$ cat src/rtl/tinker_run_controller.sv
// Tinker CPU run controller: streams a program image into CPU memory, runs the CPU,
// and captures its output beats. Define RUN_CTRL_CYCLE_CNT_EN to add a 32-bit run_cycles output.
module tinker_run_controller #(
    parameter int ADDR_W     = 16,
    parameter int LOAD_BASE  = 0,
    parameter int DATA_W     = 64,
    parameter int OUT_DEPTH  = 8,
    parameter int MAX_CYCLES = 155
) (
    input  logic              clk,
    input  logic              reset,
    input  logic              start,
    input  logic              abort,
    input  logic              load_valid,
    output logic              load_ready,
    input  logic [7:0]        load_data,
    input  logic              load_last,
    output logic              mem_we,
    output logic [ADDR_W-1:0] mem_addr,
    output logic [7:0]        mem_wdata,
    output logic              cpu_reset,
    input  logic              cpu_halt,
    input  logic              cpu_out_signal,
    input  logic [DATA_W-1:0] cpu_out_data,
    output logic              out_valid,
    input  logic              out_ready,
    output logic [DATA_W-1:0] out_data,
    output logic              busy,
    output logic              done,
    output logic              halted,
    output logic              timeout,
    output logic              load_err,
    output logic              out_overflow
`ifdef RUN_CTRL_CYCLE_CNT_EN
    ,
    output logic [31:0]       run_cycles
`endif
);

    localparam int PTR_W = $clog2(OUT_DEPTH);
    localparam int CNT_W = $clog2(MAX_CYCLES + 1);
    localparam logic [ADDR_W-1:0] ADDR_TOP  = {ADDR_W{1'b1}};
    localparam logic [ADDR_W-1:0] ADDR_BASE = ADDR_W'(LOAD_BASE);
    localparam logic [CNT_W-1:0]  CYC_LAST  = CNT_W'(MAX_CYCLES - 1);
    localparam logic [PTR_W:0]    FIFO_FULL = (PTR_W + 1)'(OUT_DEPTH);

    typedef enum logic [1:0] {
        S_IDLE,
        S_LOAD,
        S_RUN,
        S_DONE
    } state_t;

    state_t            state, state_nxt;
    logic              vld_p1;
    logic              last_p1;
    logic [7:0]        wdata_p1;
    logic [CNT_W-1:0]  cyc_cnt;
    logic              set_halt, set_timeout, set_lerr;
    logic              at_top, accept, launch;
    logic              push, pop, full, do_push;
    logic [DATA_W-1:0] fifo_mem [OUT_DEPTH];
    logic [PTR_W-1:0]  wr_ptr, rd_ptr;
    logic [PTR_W:0]    fifo_cnt;

    assign at_top     = (mem_addr == ADDR_TOP);
    // Stop taking bytes while the final (or address-exhausting) write is in flight.
    assign load_ready = (state == S_LOAD) && !(vld_p1 && (last_p1 || at_top));
    assign accept     = load_valid && load_ready;
    assign launch     = start && !abort && ((state == S_IDLE) || (state == S_DONE));

    assign push       = (state == S_RUN) && cpu_out_signal;
    assign out_valid  = (fifo_cnt != '0);
    assign full       = (fifo_cnt == FIFO_FULL);
    assign pop        = out_ready && out_valid;
    assign do_push    = push && (!full || pop);
    assign out_data   = out_valid ? fifo_mem[rd_ptr] : '0;

    assign mem_we     = vld_p1;
    assign mem_wdata  = vld_p1 ? wdata_p1 : 8'h00;
    assign cpu_reset  = (state != S_RUN);
    assign busy       = (state == S_LOAD) || (state == S_RUN);
    assign done       = (state == S_DONE);

    always_comb begin
        state_nxt   = state;
        set_halt    = 1'b0;
        set_timeout = 1'b0;
        set_lerr    = 1'b0;
        if (abort) begin
            state_nxt = S_IDLE;
        end else begin
            case (state)
                S_IDLE: if (start) state_nxt = S_LOAD;
                S_LOAD: begin
                    if (vld_p1) begin
                        if (last_p1) begin
                            state_nxt = S_RUN;
                        end else if (at_top) begin
                            state_nxt = S_DONE;
                            set_lerr  = 1'b1;
                        end
                    end
                end
                S_RUN: begin
                    if (cpu_halt) begin
                        state_nxt = S_DONE;
                        set_halt  = 1'b1;
                    end else if (cyc_cnt == CYC_LAST) begin
                        state_nxt   = S_DONE;
                        set_timeout = 1'b1;
                    end
                end
                S_DONE: if (start) state_nxt = S_LOAD;
            endcase
        end
    end

    always_ff @(posedge clk or negedge reset) begin
        if (!reset) begin
            state        <= S_IDLE;
            cyc_cnt      <= '0;
            halted       <= 1'b0;
            timeout      <= 1'b0;
            load_err     <= 1'b0;
            out_overflow <= 1'b0;
        end else begin
            state <= state_nxt;
            if (state == S_LOAD) begin
                cyc_cnt <= '0;
            end else if (state == S_RUN) begin
                cyc_cnt <= cyc_cnt + 1'b1;
            end
            if (launch) begin
                halted       <= 1'b0;
                timeout      <= 1'b0;
                load_err     <= 1'b0;
                out_overflow <= 1'b0;
            end else begin
                if (set_halt)              halted       <= 1'b1;
                if (set_timeout)           timeout      <= 1'b1;
                if (set_lerr)              load_err     <= 1'b1;
                if (push && full && !pop)  out_overflow <= 1'b1;
            end
        end
    end

    // Stage p0 -> p1: an accepted image byte becomes a memory write one cycle later.
    always_ff @(posedge clk or negedge reset) begin
        if (!reset) begin
            vld_p1   <= 1'b0;
            last_p1  <= 1'b0;
            mem_addr <= '0;
        end else begin
            vld_p1  <= accept;
            last_p1 <= load_last;
            if (launch) begin
                mem_addr <= ADDR_BASE;
            end else if (vld_p1 && !at_top) begin
                mem_addr <= mem_addr + 1'b1;
            end
        end
    end

    always_ff @(posedge clk) begin
        if (accept) wdata_p1 <= load_data;
    end

    always_ff @(posedge clk or negedge reset) begin
        if (!reset) begin
            wr_ptr   <= '0;
            rd_ptr   <= '0;
            fifo_cnt <= '0;
        end else if (launch) begin
            wr_ptr   <= '0;
            rd_ptr   <= '0;
            fifo_cnt <= '0;
        end else begin
            if (do_push) wr_ptr <= wr_ptr + 1'b1;
            if (pop)     rd_ptr <= rd_ptr + 1'b1;
            case ({do_push, pop})
                2'b10:   fifo_cnt <= fifo_cnt + 1'b1;
                2'b01:   fifo_cnt <= fifo_cnt - 1'b1;
                default: fifo_cnt <= fifo_cnt;
            endcase
        end
    end

    always_ff @(posedge clk) begin
        if (do_push) fifo_mem[wr_ptr] <= cpu_out_data;
    end

`ifdef RUN_CTRL_CYCLE_CNT_EN
    function automatic logic [31:0] sat_inc32(input logic [31:0] v);
        return (v == 32'hFFFF_FFFF) ? v : v + 32'd1;
    endfunction

    always_ff @(posedge clk or negedge reset) begin
        if (!reset) begin
            run_cycles <= '0;
        end else if (launch) begin
            run_cycles <= '0;
        end else if (state == S_RUN) begin
            run_cycles <= sat_inc32(run_cycles);
        end
    end
`endif

endmodule
$ cat config.mk
export PLATFORM = asap7
export DESIGN_NAME = tinker_run_controller
export DESIGN_NICKNAME = d
export VERILOG_FILES = /design/src/rtl/tinker_run_controller.sv
export SDC_FILE = /design/constraint.sdc
export NUM_CORES = 1
export LEC_CHECK = 0
export BUFFER_PORTS_ARGS = -buffer_cell BUFx2_ASAP7_75t_R
export CAP_MARGIN = 20
export CORE_MARGIN = 1
export CORE_UTILIZATION = 29
export CORNER = WC
export DETAILED_ROUTE_END_ITERATION = 10
export SLEW_MARGIN = 10
export SYNTH_ARGS = -nofsm -noshare
export SYNTH_HDL_FRONTEND = slang
export SYNTH_SLANG_ARGS = --single-unit
$ cat constraint.sdc
# times in ps, capacitances in fF
create_clock -name clk -period 1220 [get_ports clk]
set_input_delay 122 -clock clk [delete_from_list [all_inputs] [get_ports clk]]
set_output_delay 122 -clock clk [all_outputs]
set_load 1 [all_outputs]
* Word level (Yosys, flattened, before mapping)
Memories as Yosys holds them, arrays and structs flattened. Cells that the tools add are included.
Storage, ports and cells: register bits after elaboration 50, input port bits 81, memories kept 1, RAM bits 512, output and inout port bits 98, memory bits (read-only) 0, latch bits 0, word-level logic and storage cells 108
Operators by class: equal/unequal tests 13, reduce and logical (&&, ||, !) cells 33, add/subtract/negate cells 6, $lt $le $gt $ge 0, shifts and indexed selects 0, bitwise logic cells 0, $mul 0, div/mod/pow operators 0, multiplexer cells 42
Memory list:
- fifo_mem | words 8, bits a word 64, read ports 1, clocked after memory_dff 0, write ports 1, line 62 | logic [DATA_W-1:0] fifo_mem [OUT_DEPTH];
Operators with widths (count):
- 64-bit two-way mux | 1
- 16-bit two-way mux | 2
- 8-bit two-way mux | 3
- 1-bit two-way mux | 22
- 16-bit by 1-bit adder with 16-bit output, second input constant | 1
- 16-bit equality test, second input constant | 1
- 2-bit nonzero test | 8
- 2-bit two-way mux | 7
- 3-bit two-way mux | 4
- 1-bit logical AND | 11
- 8-bit by 1-bit adder with 8-bit output, second input constant | 1
- 8-bit equality test, second input constant | 1
- 4-bit one-hot mux with 2 select lines | 1
- 3-bit by 1-bit adder with 3-bit output, second input constant | 2
- 2-bit equality test, second input constant | 3
- 2-bit one-hot mux with 3 select lines | 1
- 1-bit zero test | 5
- 4-bit by 1-bit adder with 4-bit output, second input constant | 1
- 2-bit by 1-bit equality test with 1-bit output, second input constant | 2
- 4-bit equality test, second input constant | 1
- 1-bit logical OR | 4
- 4-bit two-way mux | 1
- 4-bit by 3-bit inequality test with 1-bit output, second input constant | 1
- 4-bit inequality test, second input constant | 1
- other kinds (9) | 9

* Depth between registers and ports, before layout
Gate-level depths: netlist of the first run.
depth after elaboration 8, mapped depth 10, gate-level depth less buffers 9

* Least setup slack after synthesis of the first run
Ideal clock, no wire load.
path kind reg-to-output, start point register mem_addr[1], end point output load_ready, path slack 690.5 ps, buffers on the path 1, stages on the path, launching flop included 7, arrival 407.5 ps, data required time 1098.0 ps, cells stage by stage DFFASRHQNx1 -> OR4x2 -> OR3x1 -> BUFx6f -> OA21x2 -> OAI21x1 -> INVx2
On the way: cells in the longest elaborated chain, start to end 5
Ends and longest elaborated chain:
- from (decl) | line 19 | output logic [ADDR_W-1:0] mem_addr,
- from (signal assigned) | line 160 | mem_addr <= mem_addr + 1'b1;
- 16-bit equality test | line 66 | assign at_top = (mem_addr == ADDR_TOP);
- 1-bit logical OR | line 68 | assign load_ready = (state == S_LOAD) && !(vld_p1 && (last_p1 || at_top));
- 1-bit logical AND | line 68
- 1-bit zero test | line 68
- 1-bit logical AND | line 68
- to (decl) | line 15 | output logic load_ready,
Every way passes these cells.

* Worst setup path after layout of the first run
start point register rd_ptr[1], end point output out_data[27]
On the way: cells in the longest elaborated chain, start to end 2
Ends and longest elaborated chain:
- from (decl) | line 63 | logic [PTR_W-1:0] wr_ptr, rd_ptr;
- from (signal assigned) | line 180 | if (pop) rd_ptr <= rd_ptr + 1'b1;
- memory 8 x 64 bit
- 64-bit two-way mux | line 77 | assign out_data = out_valid ? fifo_mem[rd_ptr] : '0;
- to (decl) | line 27 | output logic [DATA_W-1:0] out_data,
Every way passes these cells.

==> out/results.tsv, run 1 <==
metric	value	unit
Pleak	4510	nW
DR pass1 iterations	4	
Seq cells post-synth	562	
hold violation count in the final report	0	
setup bufs post-CTS	0	
Initial Util	29.3	%
CORE AREA	1300	um^2
CP Cell Sequence	INVx4, BUFx3, OA211x2, OR3x1, AND3x1, BUFx2	
Warnings, synthesis	1	
gpl congestion	0.525	
post-synthesis instance total	3020	
DR DRC count	0	
Die H	38.2	um
Top Ports	179	
CTS tree	built	
dpl hpwl	4.94	mm
Critical Path RT	1098	ps
gr usage total	6.49	%
Avg Inst Size Synth	0.126	um^2
Bufs on Longest Clock Path	3	
die area	1460	um^2
Async S/R FF share, synth	7.47	%
Setup crit start	rd_ptr[1]$_DFFE_PN0P_	
Num CTS Buffers	35	
Crit Path Max Fanout	78	
Slew HR	23.7	%
Mapped Area	380	um^2
routed len/inst	2.36	um
fmax	1.07	GHz
setup slack, reg-to-reg	410	ps
Psw	0.000576	W
worst vdd ir	1570	uV
top_reg_cell synth	DFFHQNx1	
# rows	133	
top cells by count, synth	528 x NOR2x1, 527 x AO21x1, 520 x DFFHQNx1	
area delta synth->final	6.13	%
Yosys cell types	36	
DRT Wirelength	8.14	mm
I/O Buffers	178	
top-area cell type share of the netlist area	39.9	%
HP Start	load_data[6]	
Worst Hold Class	input port to register	
CP max stage cell	DFFASRHQNx1	
CTS root buffer	BUFx8	
Switching Share	32.4	%
unrepaired setup endpoints after global routing	false	
slowest cell delay on critical path	176	ps
via density per instance	7.20	
Pint	0.00120	W
CP Class	register to primary output	
reg2reg end	fifo_mem[4][40]$_DFFE_PP_	
setup TNS	0	ps
grt total ovfl	0	
Final setup viols	0	
global-route wire length before repair	12.2	mm
Max-Cap Viols	0	
Max Clock Skew	11.9	ps
Post-Place Setup Slack	424	ps
top-count cell post-synth	NOR2x1	
ratio of cells with drive above 1 in the final layout	19.2	%
largest area contributor in the netlist	DFFHQNx1	
vias in the first global route	22143	
sum of buffers and inverters on the critical path	3	
reg2reg path depth	6	
PD cells	4410	nW/um^2
setup ws final	286	ps
H-tree Lvls	2	
vias	24769	
final period utilization	76.5	%
WP data arrival	812	ps
Startpoint Class	register	
Layout Nets	3166	
Final min period	934	ps
CTS Sinks	562	
cell family with most CP delay	buffers and inverters	
Logic pwr share	41.7	%
worst hold stages	3	
sequential power share	39.2	%
Hold WS	17.2	ps
max-slew violation total from the final report	0	
Die W	38.2	um
ANT nets after route	0	
initial DRC count	582	
Least-Margin Pin Slew	244	ps
RR Startpoint	state[1]$_DFFE_PN0P_	
synth top area cells	DFFHQNx1 40%, NOR2x1 12%, AO21x1 12%	
largest net degree at the start of global routing	90	
fraction of the yosys area taken by sequential cells	44.1	%
worst skew pair latency	135	ps
critical path capture point type	primary output	
clock share of power	19.2	%
hold endpoint	wdata_p1[6]$_DFFE_PP_	
status	complete, no violations	
Worst-path clk slew	22	ps
Diodes inserted	0	
==> how the worst max path moves through the flow <==
| stage | endpoint | slack [ps] | cells past startpoint |
|---|---|---|---|
| floorplan | load_ready | 690 | 6 |
| global placement | out_data[27] | 426 | 6 |
| detailed placement | out_data[27] | 424 | 6 |
| CTS | out_data[27] | 266 | 6 |
| global route | out_data[27] | 240 | 6 |
| finish | out_data[27] | 286 | 6 |
==> placed cells by master, fill, tap and decap left out, types with 5 or more instances in the layout <==
master         n
INVx1        305
AOI21x1        6
BUFx5         14
NOR2x1       528
BUFx16f       30
OAI21x1       14
DFFASRHQNx1   42
NAND2x1      269
AND4x1         7
BUFx2        199
AND3x1        78
OA211x2      266
DFFHQNx1     520
TIEHIx1       42
OA21x2        10
OR4x1         11
BUFx3         10
OR3x1        141
INVx3          5
XNOR2x2       10
BUFx10         8
AO21x1       527
AND2x2        12
OAI22x1        8
AND5x2         5
BUFx8          5
==> what timing repair did <==
item,4_1_cts,5_1_grt
setup endpoints to repair,0,0
resized for setup,0,0
endpoints found under the hold margin,11,0
hold buffers,4,0
==> final cells by class <==
type,instances,area [um^2]
inverter,309,13.6
clock buffer,50,13.4
clock inverter,11,1.05
sequential,562,168
tie,42,1.84
tap,333,9.71
fill,5888,896
timing repair buffer,223,17.3
multi-input combinational,1911,179
==> registers in the layout, indices dropped and copies added, names as in the netlist <==
signal and cells:
fifo_cnt 4, wr_ptr 3, halted 1, fifo_mem 512, mem_we 1, out_overflow 1
state 2, cyc_cnt 8, last_p1 1, rd_ptr 3, mem_addr 16, wdata_p1 8
load_err 1, timeout 1
==> power by group through the flow <==
stage / registers [W] / logic, W / clock network, W
detailed placement: 0.000711 / 0.000749 / 0
finish: 0.000697 / 0.000742 / 0.000341
global route: 0.000704 / 0.000787 / 0.000360
floorplan: 0.000699 / 0.000618 / 0
global placement: 0.000712 / 0.000749 / 0
CTS: 0.000698 / 0.000752 / 0.000348
==> metrics by stage <==
| step | util (%) | area (um^2) | power (W) | cells |
|---|---|---|---|---|
| detailed placement | 29.9 | 389 | 0.00146 | 3376 |
| finish | 31.1 | 403 | 0.00178 | 3441 |
| CTS | 31.1 | 403 | 0.00180 | 3441 |
| global route | 31.1 | 403 | 0.00185 | 3441 |
| global placement | 29.9 | 389 | 0.00146 | 3376 |
| floorplan | - | 382 | 0.00132 | 3061 |
==> cells by family (layout without fill, tap and decap cells) <==
logic type / after synthesis / in the layout / synth area share (%)
AO/OA/AOI/OAI: 833 / 833 / 21.5
XOR/XNOR: 11 / 11 / 0.464
adder cells (fa/ha/maj): 1 / 1 / 0.0537
buffers and inverters: 546 / 593 / 8.84
flip-flops: 562 / 562 / 44.1
other: 1 / 42 / 0.0115
AND/OR/NAND/NOR: 1066 / 1066 / 25.0
==> worst reg2reg max path, stage delays in order, from the launching register on <==
cell and delay (ps):
DFFASRHQNx1 148, INVx1 103, AND3x1 130, AND5x2 170
BUFx5 143, NOR2x1 62, AO21x1 39
==> metal layers <==
layer	up-vias	track usage, %	routed length [um]
M1	10029	-	-
M2	13697	15.8	3580
M3	892	12.6	3710
M4	149	2.05	646
M5	2	1.22	196
M6	0	0	0
M7	-	0	0
(Power assumes the default switching activity.)
==> run 2, diff against run 1 <==
--- a/config.mk
+++ b/config.mk
@@ -5,6 +5,7 @@
 export SDC_FILE = /design/constraint.sdc
 export NUM_CORES = 1
 export LEC_CHECK = 0
+export ABC_AREA = 1
 export BUFFER_PORTS_ARGS = -buffer_cell BUFx2_ASAP7_75t_R
 export CAP_MARGIN = 20
 export CORE_MARGIN = 1
==> constraint.sdc (replaced) <==
# times in ps, capacitances in fF
create_clock -name clk -period 860 [get_ports clk]
set_input_delay 86 -clock clk [delete_from_list [all_inputs] [get_ports clk]]
set_output_delay 86 -clock clk [all_outputs]
set_load 1 [all_outputs]
==> run 2 against run 1 <==
  * Clock-buffer cell count grew 4
  * Clock skew shrank 0.20 ps
  * Die area grew 2.9%
  * Sequential power grew 65%
  * Non-clock buffer count grew 67
  * Via count shrank 2.2%
  * Setup slack lost 210 ps
  * Critical endpoint is now out_data[24]
  * Largest cell class unchanged
==> out/results.tsv, run 2 <==
metric	value	unit	change
grt total ovfl	0		unchanged
routed len/inst	2.58	um	+9.3%
Max-Cap Viols	0		unchanged
Top Ports	179		unchanged
vias	24227		-2.2%
synth top area cells	DFFHQNx1 39%, OAI21x1 16%, NAND2x1 11%		
worst skew pair latency	134	ps	about the same
unrepaired setup endpoints after global routing	false		
Least-Margin Pin Slew	223	ps	-21.3 ps
fraction of the yosys area taken by sequential cells	42.7	%	-1.3 points
gr usage total	6.54	%	+0.055 points
post-synthesis instance total	2773		-8.2%
critical path capture point type	primary output		
Die W	38.8	um	+1.5%
Crit Path Max Fanout	42		-46%
setup bufs post-CTS	0		unchanged
ANT nets after route	0		unchanged
Logic pwr share	40.7	%	-1.0 points
CORE AREA	1340	um^2	+3.0%
top_reg_cell synth	DFFHQNx1		
# rows	135		+1.5%
fmax	1.27	GHz	
Slew HR	30.4	%	+6.7 points
hold violation count in the final report	0		unchanged
Seq cells post-synth	562		unchanged
max-slew violation total from the final report	0		unchanged
Critical Path RT	774	ps	-324 ps
CTS tree	built		
Worst Hold Class	input port to register		
H-tree Lvls	2		unchanged
status	complete, no violations		
largest area contributor in the netlist	DFFHQNx1		
DR pass1 iterations	4		unchanged
CTS root buffer	BUFx8		
Final setup viols	0		unchanged
Most flops, register	fifo_mem		
ratio of cells with drive above 1 in the final layout	21.7	%	+2.5 points
Diodes inserted	0		unchanged
die area	1500	um^2	+2.9%
Warnings, synthesis	1		unchanged
gpl congestion	0.529		+0.78%
clock share of power	17.6	%	-1.6 points
initial DRC count	424		-27%
WP data arrival	702	ps	-109 ps
Yosys cell types	35		-2.8%
Initial Util	29.3	%	about the same
via density per instance	7.53		+4.6%
I/O Buffers	178		unchanged
DR DRC count	0		unchanged
Layout Nets	2938		-7.2%
top cells by count, synth	539 x OAI21x1, 520 x DFFHQNx1, 497 x NAND2x1		
Switching Share	33.6	%	+1.2 points
Num CTS Buffers	36		+2.9%
PD cells	6620	nW/um^2	+50%
dpl hpwl	5.42	mm	+9.9%
Max Clock Skew	11.7	ps	-0.196 ps
top-count cell post-synth	OAI21x1		
final period utilization	91.7	%	
area delta synth->final	6.03	%	about the same
Hold WS	11.1	ps	-6.03 ps
CP Class	register to primary output		
DR WL M3	3.92	mm	+5.7%
DRT Wirelength	8.31	mm	+2.2%
CTS Sinks	562		unchanged
Mapped Area	392	um^2	+3.1%
setup slack, reg-to-reg	226	ps	-184 ps
Psw	0.000925	W	+60%
setup TNS	0	ps	unchanged
Die H	38.8	um	+1.5%
DRT M2 WL	3.65	mm	+2.0%
leading cell types in the layout, fill and taps excluded	539 x OAI21x1, 520 x DFFHQNx1, 497 x NAND2x1		
Bufs on Longest Clock Path	3		unchanged
biggest regs	fifo_mem (512), mem_addr (16)		
Gates resized, CTS repair	0		unchanged
Largest register FFs	512		unchanged
post-layout util	31.1	%	about the same
largest net degree at the start of global routing	86		-4.4%
sequential power share	41.8	%	+2.6 points
WL M4	538	um	-17%
Worst-path clk slew	23	ps	about the same
top-area cell type share of the netlist area	38.7	%	-1.2 points
global-route wire length before repair	12.6	mm	+3.0%
Async S/R FF share, synth	7.47	%	unchanged
most common library cell in the layout ignoring fill and taps	OAI21x1		
Startpoint Class	register		
vias in the first global route	22070		-0.33%
Final min period	788	ps	
Avg Inst Size Synth	0.141	um^2	+12%
Pint	0.00182	W	+52%
Pleak	4640	nW	+2.9%
worst vdd ir	2180	uV	+39%
-- run 2: cell types whose count changed after synthesis, sizes merged, moves of 184 or more --
cell,previous run,this run
AO21,527,269
INV,309,65
NAND2,269,549
NOR2,528,49
OA21,10,194
OA211,266,0
OAI21,14,539
-- run 2: timing repair --
action                     4_1_cts  5_1_grt
hold buffers                    33        9
setup endpoints to repair        0        0
hold endpoints to repair        49       14
-- run 2: cell families (layout without fill, tap and decap cells) --
family	after synthesis	count (layout)	share of synthesized area [%]
buf+inv	351	417	7.47
flops	562	562	42.7
other cells	1	42	0.0112
xor+xnor	6	6	0.245
fa+ha+maj	1	1	0.0521
simple gates	761	761	18.2
compound gates	1091	1091	31.2
-- run 2: power groups by stage --
stage	combinational (W)	sequential (W)	clock, W
after global placement	0.00113	0.00117	0
after floorplan	0.000906	0.00115	0
final	0.00112	0.00115	0.000483
after detailed placement	0.00114	0.00117	0
after global routing	0.00119	0.00116	0.000510
after CTS	0.00114	0.00115	0.000492
-- run 2: metal layers --
layer  vias to the layer above  share of wire, %  global-route usage, %
M5                           0               2.4                   1.26
M7                           -                 0                      0
M1                        9497                 -                      -
M6                           0                 0                      0
M4                         138               6.5                   1.72
M2                       13793                44                   16.2
M3                         799                47                   12.8
-- run 2: per-stage QoR --
step                      total power [W]  cells  area [um^2]  setup WS (ps)
after floorplan                   0.00206   2814          394            376
after global placement            0.00230   3112          397            214
after detailed placement          0.00231   3112          397            204
after CTS                         0.00278   3207          415           60.7
after global routing              0.00287   3218          416           34.4
final                             0.00275   3218          416           71.5
-- run 2: worst paths after layout --
| check | startpoint | endpoint | depth (start not counted) |
|---|---|---|---|
| setup / recovery | rd_ptr[0]$_DFFE_PN0P_ | out_data[24] | 7 |
| hold / removal | cpu_out_data[23] | fifo_mem[7][23]$_DFFE_PP_ | 3 |
| setup reg to reg | state[1]$_DFFE_PN0P_ | fifo_mem[7][5]$_DFFE_PP_ | 11 |
| hold reg to reg | fifo_mem[5][29]$_DFFE_PP_ | fifo_mem[5][29]$_DFFE_PP_ | 1 |
| max in group asynchronous | reset | mem_addr[0]$_DFFE_PN0P_ | 3 |
| min in group asynchronous | reset | mem_addr[10]$_DFFE_PN0P_ | 3 |
-- run 2: worst max-delay path: stages, from the launching register on --
cell	delay [ps]
DFFASRHQNx1	143
NOR2x1	57
INVx4	84
BUFx5	95
OA21x2	51
OA21x2	35
AOI221x1	31
BUFx2	48
-- run 2: layout make-up --
cell class              count  area [um^2]
inverters                  65         3.08
flip-flops and latches    562          168
clock inverters             8         1.17
repair buffers            290         23.3
multi-input cells        1859          195
clock buffers              54         13.7
tie cells                  42         1.84
well taps                 338         9.86
fillers                  6020          923
==> run 3, diff against run 2 <==
--- a/config.mk
+++ b/config.mk
@@ -8,9 +8,11 @@
 export ABC_AREA = 1
 export BUFFER_PORTS_ARGS = -buffer_cell BUFx2_ASAP7_75t_R
 export CAP_MARGIN = 20
+export CORE_ASPECT_RATIO = 1.1
 export CORE_MARGIN = 1
 export CORE_UTILIZATION = 29
 export CORNER = WC
+export CTS_CLUSTER_SIZE = 24
 export DETAILED_ROUTE_END_ITERATION = 10
 export SLEW_MARGIN = 10
 export SYNTH_ARGS = -nofsm -noshare
==> run 3 against run 2 <==
  * Maximum frequency shrank 4.1%
  * Critical path depth shrank 1
  * Total power grew 0.71%
  * Highest routed layer unchanged
  * Clock-buffer cell count shrank 5
  * Setup slack lost 34 ps
  * Non-clock buffer count grew 10
  * Hold slack lost 1.2 ps
  * Sequential power is essentially flat
==> out/results.tsv, run 3 (synthesis results as in run 2) <==
metric	value	unit	change
Psw	0.000942	W	+1.8%
ratio of cells with drive above 1 in the final layout	22.0	%	+0.24 points
DRT Wirelength	8.68	mm	+4.4%
CTS tree	built		
Hold WS	9.98	ps	-1.16 ps
Non-Filler Cell Area, Final	417	um^2	+0.40%
Max-Cap Viols	0		unchanged
Die W	37.1	um	-4.4%
dpl hpwl	5.49	mm	+1.3%
global-route wire length before repair	13.0	mm	+3.4%
DRT M2 WL	3.85	mm	+5.3%
Max Clock Skew	14.8	ps	+3.08 ps
vias	24687		+1.9%
hold violation count in the final report	0		unchanged
Critical Path RT	774	ps	about the same
leading cell types in the layout, fill and taps excluded	539 x OAI21x1, 520 x DFFHQNx1, 497 x NAND2x1		
Logic pwr share	40.8	%	about the same
# rows	142		+5.2%
Final setup viols	0		unchanged
CORE AREA	1340	um^2	+0.24%
Slew HR	20.6	%	-9.8 points
DR WL M3	4.03	mm	+2.8%
worst vdd ir	2770	uV	+27%
gr usage total	6.82	%	+0.27 points
fmax	1.22	GHz	-4.1%
post-place instance area	398	um^2	+0.17%
H-tree Lvls	2		unchanged
Largest register FFs	512		unchanged
Least-Margin Pin Slew	254	ps	+31.2 ps
setup TNS	0	ps	unchanged
Top Ports	179		unchanged
Hold Buf Count CTS	47		+42%
Crit Path Max Fanout	54		+29%
max-slew violation total from the final report	0		unchanged
I/O Buffers	178		unchanged
Most flops, register	fifo_mem		
final period utilization	95.7	%	+4.0 points
initial DRC count	481		+13%
setup bufs post-CTS	0		unchanged
slowest cell delay on critical path	145	ps	+2 ps
Diodes inserted	0		unchanged
Gates resized, CTS repair	0		unchanged
Crit path top cell by count	BUFx3		
Worst Hold Class	input port to register		
Final min period	823	ps	+34.1 ps
Layout Nets	2947		+0.31%
routed len/inst	2.67	um	+3.5%
Pint	0.00182	W	+0.15%
clock share of power	17.7	%	about the same
largest net degree at the start of global routing	81		-5.8%
CP max stage cell	BUFx3		
CTS root buffer	BUFx8		
worst skew pair latency	138	ps	+4 ps
grt total ovfl	0		unchanged
Switching Share	34.0	%	+0.37 points
biggest regs	fifo_mem (512), mem_addr (16)		
DR DRC count	0		unchanged
Die H	40.6	um	+4.6%
PD cells	6640	nW/um^2	+0.31%
Bufs on Longest Clock Path	3		unchanged
CP Cell Sequence	BUFx3, BUFx3, OR3x1, AND3x1, AOI221x1, BUFx2		
Num CTS Buffers	35		-2.8%
vias in the first global route	22447		+1.7%
area delta synth->final	6.45	%	
DR pass1 iterations	4		unchanged
Worst-path clk slew	26	ps	+3 ps
most common library cell in the layout ignoring fill and taps	OAI21x1		
Startpoint Class	register		
critical path capture point type	primary output		
gpl congestion	0.536		+1.2%
die area	1500	um^2	about the same
CTS Sinks	562		unchanged
WP data arrival	737	ps	+34 ps
sequential power share	41.5	%	-0.3 points
via density per instance	7.61		+1.1%
status	complete, no violations		
Layout fillers	6048		+0.47%
post-layout util	31.1	%	+0.052 points
unrepaired setup endpoints after global routing	false		
Initial Util	29.2	%	-0.069 points
CP Class	register to primary output		
WL M4	605	um	+12%
Pleak	4640	nW	about the same
ANT nets after route	0		unchanged
overall power	0.00277	W	+0.71%
-- run 3: cell count changes in the layout (fill, tap and decap cells not counted), moves of 4 or more --
cell    before  now
BUFx4f       7    2
BUFx2      252  263
BUFx10       2    7
BUFx3       11    7
BUFx6f      16   21
BUFx5       16   11
-- run 3: worst paths after layout --
kind                            slack, ps                        end                 startpoint  cells past startpoint
worst max-delay path                   37               out_data[31]      rd_ptr[0]$_DFFE_PN0P_                      6
worst min-delay path                   10  fifo_mem[7][58]$_DFFE_PP_           cpu_out_data[58]                      3
worst max register to register        202  fifo_mem[2][36]$_DFFE_PP_       state[1]$_DFFE_PN0P_                      8
worst min register to register         75  fifo_mem[4][52]$_DFFE_PP_  fifo_mem[4][52]$_DFFE_PP_                      1
max in group asynchronous             738     cyc_cnt[3]$_DFFE_PN0P_                      reset                      4
min in group asynchronous              22         halted$_DFFE_PN0P_                      reset                      4
-- run 3: final cells by class --
class | instances | area, um^2 | area share, %
Clock buffer | 49 | 13.2 | 3.17
Timing Repair Buffer | 300 | 24.0 | 5.75
Tie cell | 42 | 1.84 | 0.440
Tap cell | 356 | 10.4 | 2.49
Inverter | 65 | 3.08 | 0.737
Sequential cell | 562 | 168 | 40.2
Multi-Input combinational cell | 1859 | 195 | 46.8
Clock inverter | 12 | 2.10 | 0.503
-- run 3: routing by layer --
layer  global-route usage, %  vias to the layer above  share of wire [%]
M5                      1.19                        0                2.2
M6                         0                        0                  0
M4                      1.84                      114                7.0
M1                         -                     9515                  -
M7                         0                        -                  0
M2                      17.1                    14215                 44
M3                      13.2                      843                 46
-- run 3: worst max-delay path, delay by kind of cell, from the launching register on --
kind | cells | cell delay, ps
simple gates | 2 | 88
compound gates | 1 | 40
flops | 1 | 115
buf+inv | 3 | 314
-- run 3: power groups by stage --
stage               combinational (W)  clock (W)  sequential, W
finish                        0.00113   0.000490        0.00115
global route                  0.00121   0.000516        0.00116
CTS                           0.00115   0.000497        0.00115
detailed placement            0.00114          0        0.00117
global placement              0.00114          0        0.00117
floorplan                    0.000906          0        0.00115
-- run 3: through the flow --
| step | std cells | worst slack [ps] |
|---|---|---|
| 2_1_floorplan | 2814 | 376 |
| 3_3_place_gp | 3130 | 200 |
| 3_5_place_dp | 3130 | 199 |
| 4_1_cts | 3238 | 43.3 |
| 5_1_grt | 3245 | 6.88 |
| 6_report | 3245 | 37.4 |
